Note: the PDK is modified. The flow below ran on IHP SG13G2 with a modified .lib file, in which the cells' delays, pin capacitances and power were randomly rescaled. The results are therefore not those of the original IHP SG13G2. The other PDK files (.lef, .gds, wire RC) are unchanged.

**src/rtl/proc_multicycle.sv**
```systemverilog
// proc_multicycle: FETCH/DECODE/EXEC 16-bit-ISA core with handshaked fetch; PROC_PERF_CNT_EN adds perf counters
module proc_multicycle #(
  parameter int DATA_W = 16,
  parameter int NREGS = 8,
  parameter int RESET_PC = 0,
  parameter int FETCH_TIMEOUT = 15
) (
  input  logic              clk,
  input  logic              rst,
  output logic              imem_req,
  output logic [DATA_W-1:0] imem_addr,
  input  logic [15:0]       imem_rdata,
  input  logic              imem_valid,
  output logic              wb_en,
  output logic [2:0]        wb_sel,
  output logic [DATA_W-1:0] wb_data,
  output logic [DATA_W-1:0] pc_out,
  output logic              halted,
  output logic              err,
  output logic [31:0]       cycle_cnt,
  output logic [31:0]       instr_cnt
);
  typedef enum logic [1:0] {FETCH, DECODE, EXEC, HALT} state_t;
  localparam logic [4:0] OP_HALT = 5'b00000, OP_NOP = 5'b00001, OP_ADDI = 5'b01000,
                         OP_XOR = 5'b11011, OP_BEQZ = 5'b01100, OP_BNEZ = 5'b01101;
  localparam int TW = $clog2(FETCH_TIMEOUT + 1);
  state_t state;
  logic [15:0] instr;
  logic [DATA_W-1:0] pc, rs_data, imm, rs_now, rt_now;
  logic [DATA_W-1:0] regs [NREGS];
  logic [TW-1:0] tcnt;
  logic [4:0] op;
  logic illegal, take;
  assign op = instr[15:11];
  assign imm = {{(DATA_W-5){instr[4]}}, instr[4:0]};
  assign rs_now = regs[instr[10:8]];
  assign rt_now = regs[instr[7:5]];
  assign illegal = !(op inside {OP_HALT, OP_NOP, OP_ADDI, OP_XOR, OP_BEQZ, OP_BNEZ});
  assign take = (op == OP_BEQZ && rs_data == '0) || (op == OP_BNEZ && rs_data != '0);
  assign imem_req = state == FETCH;
  assign imem_addr = pc;
  assign pc_out = pc;
  assign halted = state == HALT;
  // Write-back is computed in DECODE so wb_* are registered and valid throughout EXEC
  always_ff @(posedge clk) begin
    if (rst) begin
      state <= FETCH;
      pc <= DATA_W'(RESET_PC);
      instr <= '0;
      rs_data <= '0;
      tcnt <= '0;
      err <= 1'b0;
      wb_en <= 1'b0;
      wb_sel <= '0;
      wb_data <= '0;
      for (int i = 0; i < NREGS; i++) regs[i] <= '0;
    end else begin
      case (state)
        FETCH: begin
          if (imem_valid) begin
            instr <= imem_rdata;
            tcnt <= '0;
            state <= DECODE;
          end else if (tcnt == TW'(FETCH_TIMEOUT - 1)) begin
            err <= 1'b1;
            state <= HALT;
          end else tcnt <= tcnt + 1'b1;
        end
        DECODE: begin
          rs_data <= rs_now;
          wb_en <= op == OP_ADDI || op == OP_XOR;
          wb_sel <= op == OP_ADDI ? instr[7:5] : instr[4:2];
          wb_data <= op == OP_ADDI ? rs_now + imm : rs_now ^ rt_now;
          state <= EXEC;
        end
        EXEC: begin
          if (wb_en) regs[wb_sel] <= wb_data;
          wb_en <= 1'b0;
          if (op == OP_HALT || illegal) begin
            err <= err | illegal;
            state <= HALT;
          end else begin
            pc <= pc + DATA_W'(2) + (take ? imm : '0);
            state <= FETCH;
          end
        end
        default: state <= HALT;
      endcase
    end
  end
`ifdef PROC_PERF_CNT_EN
  always_ff @(posedge clk) begin
    if (rst) begin
      cycle_cnt <= '0;
      instr_cnt <= '0;
    end else begin
      if (state != HALT) cycle_cnt <= cycle_cnt + 1;
      if (state == EXEC && !illegal) instr_cnt <= instr_cnt + 1;
    end
  end
`else
  assign cycle_cnt = '0;
  assign instr_cnt = '0;
`endif
endmodule
```
**config.mk**
```make
export PLATFORM = ihp-sg13g2
export DESIGN_NAME = proc_multicycle
export DESIGN_NICKNAME = d
export VERILOG_FILES = /design/src/rtl/proc_multicycle.sv
export SDC_FILE = /design/constraint.sdc
export NUM_CORES = 1
export LEC_CHECK = 0
export ABC_CLOCK_PERIOD_IN_PS = 2570
export BUFFER_PORTS_ARGS = -buffer_cell sg13g2_buf_2
export CORE_AREA = 18 18 239 242
export DETAILED_ROUTE_END_ITERATION = 10
export DIE_AREA = 0 0 257 260
export LIB_FILES = /design/modified/sg13g2_stdcell_typ_1p20V_25C.lib
export MAX_ROUTING_LAYER = Metal4
export PLACE_DENSITY = 0.76
export SLEW_MARGIN = 25
export SYNTH_ARGS = -nofsm -noshare
export SYNTH_HDL_FRONTEND = slang
export SYNTH_SLANG_ARGS = --single-unit
```
**constraint.sdc**
```tcl
create_clock -name clk -period 2.57 [get_ports clk]
set_input_delay 0.514 -clock clk [delete_from_list [all_inputs] [get_ports clk]]
set_output_delay 0.514 -clock clk [all_outputs]
set_load 0.03 [all_outputs]
```
**ihp-sg13g2_excerpts/config.mk**
```make
# From ihp-sg13g2/config.mk (excerpt)
# A value set with ?= is a default, which the design's own settings replace.
export DONT_USE_CELLS += \
sg13g2_lgcp_1 \
sg13g2_sighold \
sg13g2_slgcp_1 \
sg13g2_dfrbp_2
export IO_PLACER_V ?= Metal2
export IO_PLACER_H ?= Metal3
export CORE_MARGIN ?= 17.5
export PLACE_DENSITY ?= 0.65
export MIN_ROUTING_LAYER    ?= Metal2
export MAX_ROUTING_LAYER    ?= Metal5
```
**ihp-sg13g2_excerpts/tech.lef**
```lef
# From ihp-sg13g2/lef/sg13g2_tech.lef (excerpt)
LAYER Metal1
  TYPE ROUTING ;
  DIRECTION HORIZONTAL ;
  PITCH 0.42 ;
  WIDTH 0.16 ;
END Metal1
LAYER Metal2
  TYPE ROUTING ;
  DIRECTION VERTICAL ;
  PITCH 0.48 ;
  WIDTH 0.20 ;
END Metal2
LAYER Metal3
  TYPE ROUTING ;
  DIRECTION HORIZONTAL ;
  PITCH 0.42 ;
  WIDTH 0.20 ;
END Metal3
LAYER Metal4
  TYPE ROUTING ;
  DIRECTION VERTICAL ;
  PITCH 0.48 ;
  WIDTH 0.20 ;
END Metal4
LAYER Metal5
  TYPE ROUTING ;
  DIRECTION HORIZONTAL ;
  PITCH 0.42 ;
  WIDTH 0.20 ;
END Metal5
# From ihp-sg13g2/lef/sg13g2_stdcell.lef (excerpt)
SITE CoreSite
  CLASS CORE ;
  SIZE 0.48 BY 3.78 ;
END CoreSite
```
**ihp-sg13g2_excerpts/setRC.tcl**
```tcl
# From ihp-sg13g2/setRC.tcl (excerpt)
# kohm/um and pF/um, for estimates until the routed wires are extracted.
set_layer_rc -layer Metal2 -resistance 2.53519E-03 -capacitance 1.69121E-04
set_layer_rc -layer Metal3 -resistance 1.54329E-03 -capacitance 1.82832E-04
set_layer_rc -layer Metal4 -resistance 6.31424E-04 -capacitance 1.66454E-04
set_layer_rc -layer Metal5 -resistance 6.84051E-04 -capacitance 8.57431E-05
set_wire_rc -signal -resistance 2.07259E-03 -capacitance 1.73072E-04
set_wire_rc -clock -resistance 2.48603E-03 -capacitance 1.44812E-04
```
**ihp-sg13g2_excerpts/modified/cells.lib**
```liberty
/* modified .lib: these are not the original PDK's values */
/* An excerpt, not the whole library; the values are the modified ones that the flow read. Cells:
   for some kinds of gate, the type with the most instances after synthesis. Some cells of the worst
   setup path after layout are included. Some of that path's arcs have their delay table, with only
   the index points near the path's slews and loads. Of an arc's conditions, only those that set its
   delay on the path are kept. Further tables are examples, with their first few index points only.
   Other cells, attributes and tables are omitted. */
/* /design/modified/sg13g2_stdcell_typ_1p20V_25C.lib (modified) */
library (sg13g2_stdcell_typ_1p20V_25C) {
  delay_model : table_lookup;
  capacitive_load_unit (1,pf);
  leakage_power_unit : "1pW";
  time_unit : "1ns";
  voltage_unit : "1V";
  input_threshold_pct_fall : 50;
  input_threshold_pct_rise : 50;
  nom_voltage : 1.2;
  output_threshold_pct_fall : 50;
  output_threshold_pct_rise : 50;
  slew_lower_threshold_pct_fall : 20;
  slew_lower_threshold_pct_rise : 20;
  slew_upper_threshold_pct_fall : 80;
  slew_upper_threshold_pct_rise : 80;
  power_lut_template (POWER_7x7ds1) {
    variable_1 : input_transition_time;
    variable_2 : total_output_net_capacitance;
  }
  lu_table_template (TIMING_DELAY_7x7ds1) {
    variable_1 : input_net_transition;
    variable_2 : total_output_net_capacitance;
  }
  power_lut_template (passive_POWER_7x1ds1) {
    variable_1 : input_transition_time;
  }
  cell (sg13g2_a21oi_1) {
    area : 9.072;
    cell_leakage_power : 57.2385;
    pin (Y) {
      direction : "output";
      function : "!((A1*A2)+B1)";
      max_capacitance : 0.3;
    }
    pin (A1) {
      direction : "input";
      capacitance : 0.00358656;
    }
    pin (A2) {
      direction : "input";
      capacitance : 0.00362889;
    }
    pin (B1) {
      direction : "input";
      capacitance : 0.00342517;
    }
  }
  cell (sg13g2_a21oi_2) {
    area : 14.5152;
    pin (Y) {
      direction : "output";
      function : "!((A1*A2)+B1)";
      max_capacitance : 0.6;
      timing () {
        related_pin : "A2";
        timing_sense : negative_unate;
        timing_type : combinational;
        cell_rise (TIMING_DELAY_7x7ds1) {
          index_1 ("0.174, 0.3294");
          index_2 ("0.001, 0.0468, 0.078");
          values ( \
            "0.102098, 0.266426, 0.365119", \
            "0.124246, 0.319529, 0.424429" \
          );
        }
      }
    }
    pin (A1) {
      direction : "input";
      capacitance : 0.00691752;
    }
    pin (A2) {
      direction : "input";
      capacitance : 0.00723553;
    }
    pin (B1) {
      direction : "input";
      capacitance : 0.00671173;
    }
  }
  cell (sg13g2_a22oi_1) {
    area : 10.8486;
    pin (Y) {
      direction : "output";
      function : "!((A1*A2)+(B1*B2))";
      max_capacitance : 0.3;
      timing () {
        related_pin : "B2";
        timing_sense : negative_unate;
        timing_type : combinational;
        when : "(A1 * !A2)";
        cell_rise (TIMING_DELAY_7x7ds1) {
          index_1 ("0.0186, 0.0966");
          index_2 ("0.001, 0.0234");
          values ( \
            "0.0527869, 0.195795", \
            "0.0828558, 0.233985" \
          );
        }
      }
    }
    pin (A1) {
      direction : "input";
      capacitance : 0.0036933;
    }
    pin (A2) {
      direction : "input";
      capacitance : 0.00368387;
    }
    pin (B1) {
      direction : "input";
      capacitance : 0.00361507;
    }
    pin (B2) {
      direction : "input";
      capacitance : 0.00358831;
    }
  }
  cell (sg13g2_and2_1) {
    area : 9.072;
    cell_leakage_power : 74.3094;
    pin (X) {
      direction : "output";
      function : "(A*B)";
      max_capacitance : 0.3;
      timing () {
        related_pin : "A";
        timing_sense : positive_unate;
        timing_type : combinational;
        cell_rise (TIMING_DELAY_7x7ds1) {
          index_1 ("0.0186, 0.0966");
          index_2 ("0.001, 0.0234");
          values ( \
            "0.053038, 0.108066", \
            "0.0787898, 0.134596" \
          );
        }
      }
    }
    pin (A) {
      direction : "input";
      capacitance : 0.00287309;
    }
    pin (B) {
      direction : "input";
      capacitance : 0.00286582;
    }
  }
  cell (sg13g2_buf_1) {
    area : 7.2576;
    cell_leakage_power : 44.1268;
    pin (X) {
      direction : "output";
      function : "A";
      max_capacitance : 0.3;
      timing () {
        related_pin : "A";
        timing_sense : positive_unate;
        timing_type : combinational;
        cell_rise (TIMING_DELAY_7x7ds1) {
          index_1 ("0.0186, 0.0966");
          index_2 ("0.001, 0.0234");
          values ( \
            "0.0506949, 0.117621", \
            "0.0846338, 0.152213" \
          );
        }
      }
    }
    pin (A) {
      direction : "input";
      capacitance : 0.00185598;
    }
  }
  cell (sg13g2_dfrbpq_1) {
    area : 48.9888;
    cell_leakage_power : 250.153;
    pin (Q) {
      direction : "output";
      function : "IQ";
      max_capacitance : 0.3;
      timing () {
        related_pin : "CLK";
        timing_sense : non_unate;
        timing_type : rising_edge;
        cell_rise (TIMING_DELAY_7x7ds1) {
          index_1 ("0.0186, 0.0966");
          index_2 ("0.039, 0.0648");
          values ( \
            "0.254277, 0.323272", \
            "0.291009, 0.35966" \
          );
        }
      }
    }
    pin (CLK) {
      direction : "input";
      capacitance : 0.00288047;
      internal_power () {
        rise_power (passive_POWER_7x1ds1) {
          index_1 ("0.0186, 0.0966, 0.174");
          values ( \
            "0.0108259, 0.0104473, 0.0104732" \
          );
        }
      }
    }
    pin (D) {
      direction : "input";
      capacitance : 0.0014764;
    }
    pin (RESET_B) {
      direction : "input";
      capacitance : 0.00529013;
    }
    ff (IQ,IQN) {
      clear : "RESET_B'";
      clocked_on : "CLK";
      next_state : "D";
    }
  }
  cell (sg13g2_inv_1) {
    area : 5.4432;
    cell_leakage_power : 23.9412;
    pin (Y) {
      direction : "output";
      function : "!(A)";
      max_capacitance : 0.3;
      timing () {
        related_pin : "A";
        timing_sense : negative_unate;
        timing_type : combinational;
        cell_rise (TIMING_DELAY_7x7ds1) {
          index_1 ("0.0186, 0.0966");
          index_2 ("0.001, 0.0234");
          values ( \
            "0.0215929, 0.0891417", \
            "0.0418251, 0.133748" \
          );
        }
      }
    }
    pin (A) {
      direction : "input";
      capacitance : 0.00301082;
    }
  }
  cell (sg13g2_mux2_1) {
    area : 18.144;
    cell_leakage_power : 103.462;
    pin (X) {
      direction : "output";
      function : "(!S*A0)+(S*A1)";
      max_capacitance : 0.3;
      internal_power () {
        related_pin : "S";
        rise_power (POWER_7x7ds1) {
          index_1 ("0.0186, 0.0966");
          index_2 ("0.001, 0.0234, 0.039");
          values ( \
            "0.00544606, 0.00567442, 0.00569092", \
            "0.00539126, 0.00560804, 0.00564308" \
          );
        }
      }
    }
    pin (A0) {
      direction : "input";
      capacitance : 0.00228005;
    }
    pin (A1) {
      direction : "input";
      capacitance : 0.00236538;
    }
    pin (S) {
      direction : "input";
      capacitance : 0.00414125;
    }
  }
  cell (sg13g2_mux4_1) {
    area : 38.1024;
    pin (X) {
      direction : "output";
      function : "(A0*(!S0*!S1))+(A1*(S0*!S1))+(A2*(!S0*S1))+(A3*(S0*S1))";
      max_capacitance : 0.3;
      timing () {
        related_pin : "A2";
        timing_sense : positive_unate;
        timing_type : combinational;
        cell_fall (TIMING_DELAY_7x7ds1) {
          index_1 ("0.0186, 0.0966");
          index_2 ("0.001, 0.0234, 0.039");
          values ( \
            "0.237838, 0.351306, 0.406725", \
            "0.282561, 0.396045, 0.452082" \
          );
        }
      }
    }
    pin (A0) {
      direction : "input";
      capacitance : 0.00228157;
    }
    pin (A1) {
      direction : "input";
      capacitance : 0.00226299;
    }
    pin (A2) {
      direction : "input";
      capacitance : 0.00228046;
    }
    pin (A3) {
      direction : "input";
      capacitance : 0.0023311;
    }
    pin (S0) {
      direction : "input";
      capacitance : 0.006764;
    }
    pin (S1) {
      direction : "input";
      capacitance : 0.0041148;
    }
  }
  cell (sg13g2_nand2_1) {
    area : 7.2576;
    cell_leakage_power : 37.373;
    pin (Y) {
      direction : "output";
      function : "!(A*B)";
      max_capacitance : 0.3;
      internal_power () {
        related_pin : "B";
        rise_power (POWER_7x7ds1) {
          index_1 ("0.0186, 0.0966, 0.174");
          index_2 ("0.001, 0.0234, 0.039");
          values ( \
            "0.000978257, 0.00105225, 0.00103987", \
            "0.000901751, 0.000983979, 0.000986585", \
            "0.000960095, 0.000953052, 0.000971662" \
          );
        }
      }
    }
    pin (A) {
      direction : "input";
      capacitance : 0.00314566;
    }
    pin (B) {
      direction : "input";
      capacitance : 0.00324615;
    }
  }
  cell (sg13g2_nand4_1) {
    area : 10.8864;
    pin (Y) {
      direction : "output";
      function : "!(A*B*C*D)";
      max_capacitance : 0.3;
      timing () {
        related_pin : "B";
        timing_sense : negative_unate;
        timing_type : combinational;
        cell_fall (TIMING_DELAY_7x7ds1) {
          index_1 ("0.0966, 0.174");
          index_2 ("0.001, 0.0234, 0.039");
          values ( \
            "0.0767126, 0.222168, 0.319286", \
            "0.0912734, 0.24616, 0.343992" \
          );
        }
      }
    }
    pin (A) {
      direction : "input";
      capacitance : 0.00312942;
    }
    pin (B) {
      direction : "input";
      capacitance : 0.00328127;
    }
    pin (C) {
      direction : "input";
      capacitance : 0.00330169;
    }
    pin (D) {
      direction : "input";
      capacitance : 0.00326928;
    }
  }
  cell (sg13g2_nor2_1) {
    area : 7.2576;
    cell_leakage_power : 32.3402;
    pin (Y) {
      direction : "output";
      function : "!(A+B)";
      max_capacitance : 0.3;
      timing () {
        related_pin : "A";
        timing_sense : negative_unate;
        timing_type : combinational;
        cell_rise (TIMING_DELAY_7x7ds1) {
          index_1 ("0.0186, 0.0966, 0.174");
          index_2 ("0.001, 0.0234, 0.039");
          values ( \
            "0.0444648, 0.183292, 0.278458", \
            "0.0695472, 0.216282, 0.311768", \
            "0.0831761, 0.245068, 0.341772" \
          );
        }
      }
    }
    pin (A) {
      direction : "input";
      capacitance : 0.00297987;
    }
    pin (B) {
      direction : "input";
      capacitance : 0.00286068;
    }
  }
  cell (sg13g2_o21ai_1) {
    area : 9.072;
    cell_leakage_power : 89.9144;
    pin (Y) {
      direction : "output";
      function : "!((A1+A2)*B1)";
      max_capacitance : 0.3;
      timing () {
        related_pin : "B1";
        timing_sense : negative_unate;
        timing_type : combinational;
        when : "(!A1 * A2)";
        cell_rise (TIMING_DELAY_7x7ds1) {
          index_1 ("0.0186, 0.0966, 0.174");
          index_2 ("0.001, 0.0234, 0.039");
          values ( \
            "0.0290945, 0.115288, 0.173328", \
            "0.0554911, 0.163454, 0.222756", \
            "0.0693887, 0.20363, 0.267789" \
          );
        }
      }
    }
    pin (A1) {
      direction : "input";
      capacitance : 0.00350641;
    }
    pin (A2) {
      direction : "input";
      capacitance : 0.00347422;
    }
    pin (B1) {
      direction : "input";
      capacitance : 0.00333802;
    }
  }
  cell (sg13g2_or3_1) {
    area : 12.7008;
    cell_leakage_power : 47.55;
    pin (X) {
      direction : "output";
      function : "(A+B+C)";
      max_capacitance : 0.3;
      timing () {
        related_pin : "A";
        timing_sense : positive_unate;
        timing_type : combinational;
        cell_rise (TIMING_DELAY_7x7ds1) {
          index_1 ("0.0186, 0.0966");
          index_2 ("0.001, 0.0234");
          values ( \
            "0.0613286, 0.125587", \
            "0.10017, 0.164803" \
          );
        }
      }
    }
    pin (A) {
      direction : "input";
      capacitance : 0.00230886;
    }
    pin (B) {
      direction : "input";
      capacitance : 0.00224959;
    }
    pin (C) {
      direction : "input";
      capacitance : 0.00213874;
    }
  }
  cell (sg13g2_tiehi) {
    area : 7.2576;
    cell_leakage_power : 24.3878;
    pin (L_HI) {
      direction : "output";
      function : "1";
    }
  }
  cell (sg13g2_xnor2_1) {
    area : 14.5152;
    cell_leakage_power : 103.227;
    pin (Y) {
      direction : "output";
      function : "!(A^B)";
      max_capacitance : 0.3;
      timing () {
        related_pin : "A";
        timing_sense : non_unate;
        timing_type : combinational;
        cell_rise (TIMING_DELAY_7x7ds1) {
          index_1 ("0.0186, 0.0966, 0.174");
          index_2 ("0.001, 0.0234");
          values ( \
            "0.0609236, 0.208785", \
            "0.0917703, 0.244813", \
            "0.110933, 0.275931" \
          );
        }
      }
    }
    pin (A) {
      direction : "input";
      capacitance : 0.00477852;
    }
    pin (B) {
      direction : "input";
      capacitance : 0.00432506;
    }
  }
}
```
Results with the modified .lib:
== Cells and area after synthesis, for the excerpt's cell types ==
{| class="wikitable"
|+ Cells by type
! library cell !! number !! total area (um^2)
|-
| nand2_1 || 220 || 1596.7
|-
| dfrbpq_1 || 209 || 10238.7
|-
| buf_1 || 205 || 1487.8
|-
| mux2_1 || 115 || 2086.6
|-
| o21ai_1 || 107 || 970.7
|-
| nor2_1 || 104 || 754.8
|-
| mux4_1 || 63 || 2400.5
|-
| a21oi_1 || 58 || 526.2
|-
| a22oi_1 || 27 || 292.9
|-
| inv_1 || 24 || 130.6
|-
| and2_1 || 21 || 190.5
|-
| xnor2_1 || 19 || 275.8
|-
| nand4_1 || 19 || 206.8
|-
| a21oi_2 || 3 || 43.5
|-
| or3_1 || 3 || 38.1
|-
| tiehi || 1 || 7.3
|-
| types not in the excerpt (23) || 274 || 2895.8
|-
| all cells || 1472 || 24143.2
|}

== Slew, load and delay along the final worst setup path ==
Extracted parasitics: loads include the wires, and delays are computed at the effective capacitance, not at the whole load.

* Path kind: reg-to-reg
* Clock arrival at the launching flip-flop: 0.2873 ns

{| class="wikitable"
|+ Arcs
! library cell !! timing arc !! edge in and out !! input wire delay (ns) !! input slew (ns) !! output load (pF) !! cell delay (ns)
|-
| dfrbpq_1 || CLK to Q || rise to rise || 0.0000 || 0.0272 || 0.0566 || 0.3041
|-
| mux2_1 || S to X || rise to fall || 0.0020 || 0.2243 || 0.0043 || 0.2981
|-
| mux4_1 || A2 to X || fall to fall || 0.0000 || 0.0547 || 0.0336 || 0.4077
|-
| a22oi_1 || B1 to Y || fall to rise || 0.0012 || 0.1796 || 0.0131 || 0.2071
|-
| nand4_1 || B to Y || rise to fall || 0.0001 || 0.1733 || 0.0195 || 0.2189
|-
| a21oi_2 || A2 to Y || fall to rise || 0.0004 || 0.1973 || 0.0329 || 0.2227
|-
| a21oi_1 || A1 to Y || rise to fall || 0.0005 || 0.1835 || 0.0050 || 0.1201
|-
| a22oi_1 || B2 to Y || fall to rise || 0.0000 || 0.0812 || 0.0058 || 0.1092
|-
| mux2_1 || S to X || rise to fall || 0.0001 || 0.1126 || 0.0073 || 0.2727
|-
| o21ai_1 || B1 to Y || fall to rise || 0.0001 || 0.0643 || 0.0047 || 0.0609
|}

* Arrival time: 2.5133 ns
* Required time: 2.7306 ns
* Path slack: 0.2173 ns

Results with the modified .lib:
==> summary.txt <==
Sequential share of the synthesized area = 42.4%
Gr usage total = 13.0%
Die height = 260 um
Number of placement rows = 59
Vias in the first global route = 10900
Layout Nets = 1808
Pre-CTS WS = 0.127 ns
Tap cells = 0
Worst rel slew slack = 83.3%
Max-capacitance violation count = 0
Vias = 10800
Clock root buffer = buf_8
Area fraction of the dominant cell type after synthesis = 42.4%
Clock Latency Late Sink = 0.29 ns
Post-Synthesis Cells = 1472
Top_reg_cell synth = dfrbpq_1
Tcrit/Tclk final = 91.5%
Max Root-Sink Buffers = 3
Post-route DRC = 0
Clock slew at reported path FFs = 0.03 ns
Synthesized flop and latch total = 209
Post-DRT Antenna Nets = 0
Congestion Overflow GR = 0
Multi-input logic area = 11800 um2
Post-Route WL = 48.5 mm
Hold Crit Class = flip-flop to flip-flop
Pwr/cell area = 279 nW/um2
Worst path bufs/invs = 0
Max Freq = 425 MHz
Worst Clk Skew = 0.00669 ns
Pins over their fanout limit = 0
Hold buffers post-CTS = 0
Die Wd = 257 um
GP Congestion = 0.565
CP delay by family, top = multiplexers
Dpl hpwl = 38.7 mm
Pleak = 637 nW
Outcome = complete, no violations
CTS tree = done
Largest area contributor in the netlist = dfrbpq_1
Ranking of synthesized cells by area = dfrbpq_1 (42%), mux4_1 (9.9%), mux2_1 (8.6%), nand2_1 (6.6%), buf_1 (6.2%)
DR WL/cell = 27.1 um
Yosys cell types = 39
Final worst setup slack = 0.217 ns
Mapped Area = 24100 um2
Final Critical Period = 2.35 ns
CTS buffer count = 32
Finished Core Util = 56.2%
Worst setup EP type = flip-flop
Drt initial violations = 735
Maximum VDD drop = 0.00709 V
Crit path kind = flip-flop to flip-flop
Post-CTS Setup Inserts = 0
Yosys warns = 1
1st-pass router iterations = 4
Drt via density = 6.06
Fillers = 2593
Pin count of the biggest net entering global routing = 9
Total core area = 49100 um2
Starting Density = 49.1%
Least-Margin Pin Slew = 0.420 ns
Max Slew Vio Count = 0
Ant. Diodes = 0
Register area = 10200 um2
Syn Area/Cell = 16.4 um2
First-pass GRT wire length = 76.5 mm
Total die area = 66800 um2
CP Launch Type = flip-flop
CP Cell Sequence = mux2_1 -> mux4_1 -> a22oi_1 -> nand4_1 -> a21oi_2 -> a21oi_1 -> a22oi_1 -> mux2_1 -> o21ai_1
Cts repair resizes = 0
CP peak stage delay = 0.41 ns
CTS H-Tree Depth = 2
Final Hold Viols = 0
Finished Layout Cells = 1790
Placed Cells = 1755
# IOs = 138
Area grow syn2layout = 14.3%
Final setup vio count = 0
Worst EP required = 2.73 ns
RSZ-0062 raised after global routing = no
# clock sinks = 209
Initial antenna violation count = 0
Slowest CP cell = mux4_1
Final TNS setup = 0 ns
Crit path DAT = 2.51 ns
Crit-path max FO = 8
Port-buffer cells = 73
Share of cells above drive strength 1 = 7.21%
Hold WS = 0.298 ns
==> final timing paths <==
| path | slack, ns | start | cells after the start | to |
|---|---|---|---|---|
| worst max register to register | 0.22 | flip-flop | 9 | wb_data[14] |
| worst max-delay path | 0.22 | flip-flop | 9 | wb_data[14] |
| worst min-delay path | 0.30 | regs[6][14] | 2 | regs[6][14] |
| worst min register to register | 0.30 | regs[6][14] | 2 | regs[6][14] |
==> metal layers <==
metal | track usage (%) | vias up | wire [um]
Metal4 | 0.236 | 0 | 1960
Metal3 | 13.8 | 330 | 19500
Metal1 | - | 5580 | -
Metal2 | 24.8 | 4937 | 27000
Metal5 | - | - | 0
==> Yosys cell counts (all sizes together), types with 6 or more instances <==
cell,instances
buf,239
nor4,16
xor2,8
nor3,43
a21oi,61
dfrbpq,209
nand2b,18
nor2b,79
and3,10
a221oi,12
nor2,105
inv,25
a21o,6
mux2,116
xnor2,19
a22oi,27
nand4,19
nand3,30
nand2,220
and2,21
mux4,63
o21ai,107
==> cells by family after synthesis <==
group	count (synthesis)	share of synthesized area (%)
AND/OR/NAND/NOR	578	20.0
buffers and inverters	264	8.58
AO/OA/AOI/OAI	213	8.63
flip-flops	209	42.4
multiplexers	179	18.7
XOR/XNOR	27	1.62
other	2	0.0601
==> power breakdown <==
group	switching [W]	total [W]	internal, W
Clock	0.000926	0.00261	0.00169
Sequential	0.0000492	0.00446	0.00441
Combinational	0.000413	0.000627	0.000213
Total	0.00139	0.00770	0.00631
==> cell type report <==
| cell class | instances | share of cell area (%) |
|---|---|---|
| Clock buffer | 34 | 5.19 |
| Clock inverter | 1 | 0.0197 |
| Inverter | 25 | 0.500 |
| Multi-Input combinational cell | 997 | 42.8 |
| Sequential cell | 209 | 37.1 |
| Tie cell | 273 | 7.18 |
| Timing Repair Buffer | 251 | 7.20 |
==> worst reg2reg max path: cells and delay by family (launching register included) <==
| family | cells | stage delay, ns |
|---|---|---|
| AOI/OAI and AO/OA | 5 | 0.72 |
| muxes | 3 | 0.98 |
| DFF | 1 | 0.30 |
| and+or+nand+nor | 1 | 0.22 |
==> sequential cells by signal, indices dropped and copies added (netlist names), named ones only <==
register	cells
regs	128
rs_data	16
wb_en	1
state	2
imem_addr	16
instr	16
wb_data	16
tcnt	4
wb_sel	3
err	1
==> cell usage in the layout, fill, tap and decap left out, types with 12 or more instances in the layout <==
| cell type | Yosys | layout |
|---|---|---|
| a21oi_1 | 58 | 58 |
| a221oi_1 | 12 | 12 |
| a22oi_1 | 27 | 27 |
| and2_1 | 21 | 21 |
| buf_1 | 205 | 165 |
| buf_16 | 2 | 29 |
| buf_2 | 25 | 84 |
| dfrbpq_1 | 209 | 208 |
| inv_1 | 24 | 25 |
| mux2_1 | 115 | 115 |
| mux4_1 | 63 | 63 |
| nand2_1 | 220 | 220 |
| nand2b_1 | 18 | 18 |
| nand3_1 | 30 | 30 |
| nand4_1 | 19 | 19 |
| nor2_1 | 104 | 104 |
| nor2b_1 | 78 | 78 |
| nor3_1 | 42 | 42 |
| nor4_1 | 16 | 16 |
| o21ai_1 | 107 | 107 |
| tiehi | 1 | 209 |
| tielo | 1 | 64 |
| xnor2_1 | 19 | 19 |
==> stage by stage <==
| step | area (um2) | total power (W) |
|---|---|---|
| after floorplan | 26100 | 0.00499 |
| after global placement | 26200 | 0.00509 |
| after detailed placement | 26200 | 0.00511 |
| after CTS | 27600 | 0.00770 |
| after global routing | 27600 | 0.00790 |
| final | 27600 | 0.00770 |
No activity file was read; power rests on OpenSTA's default activity.
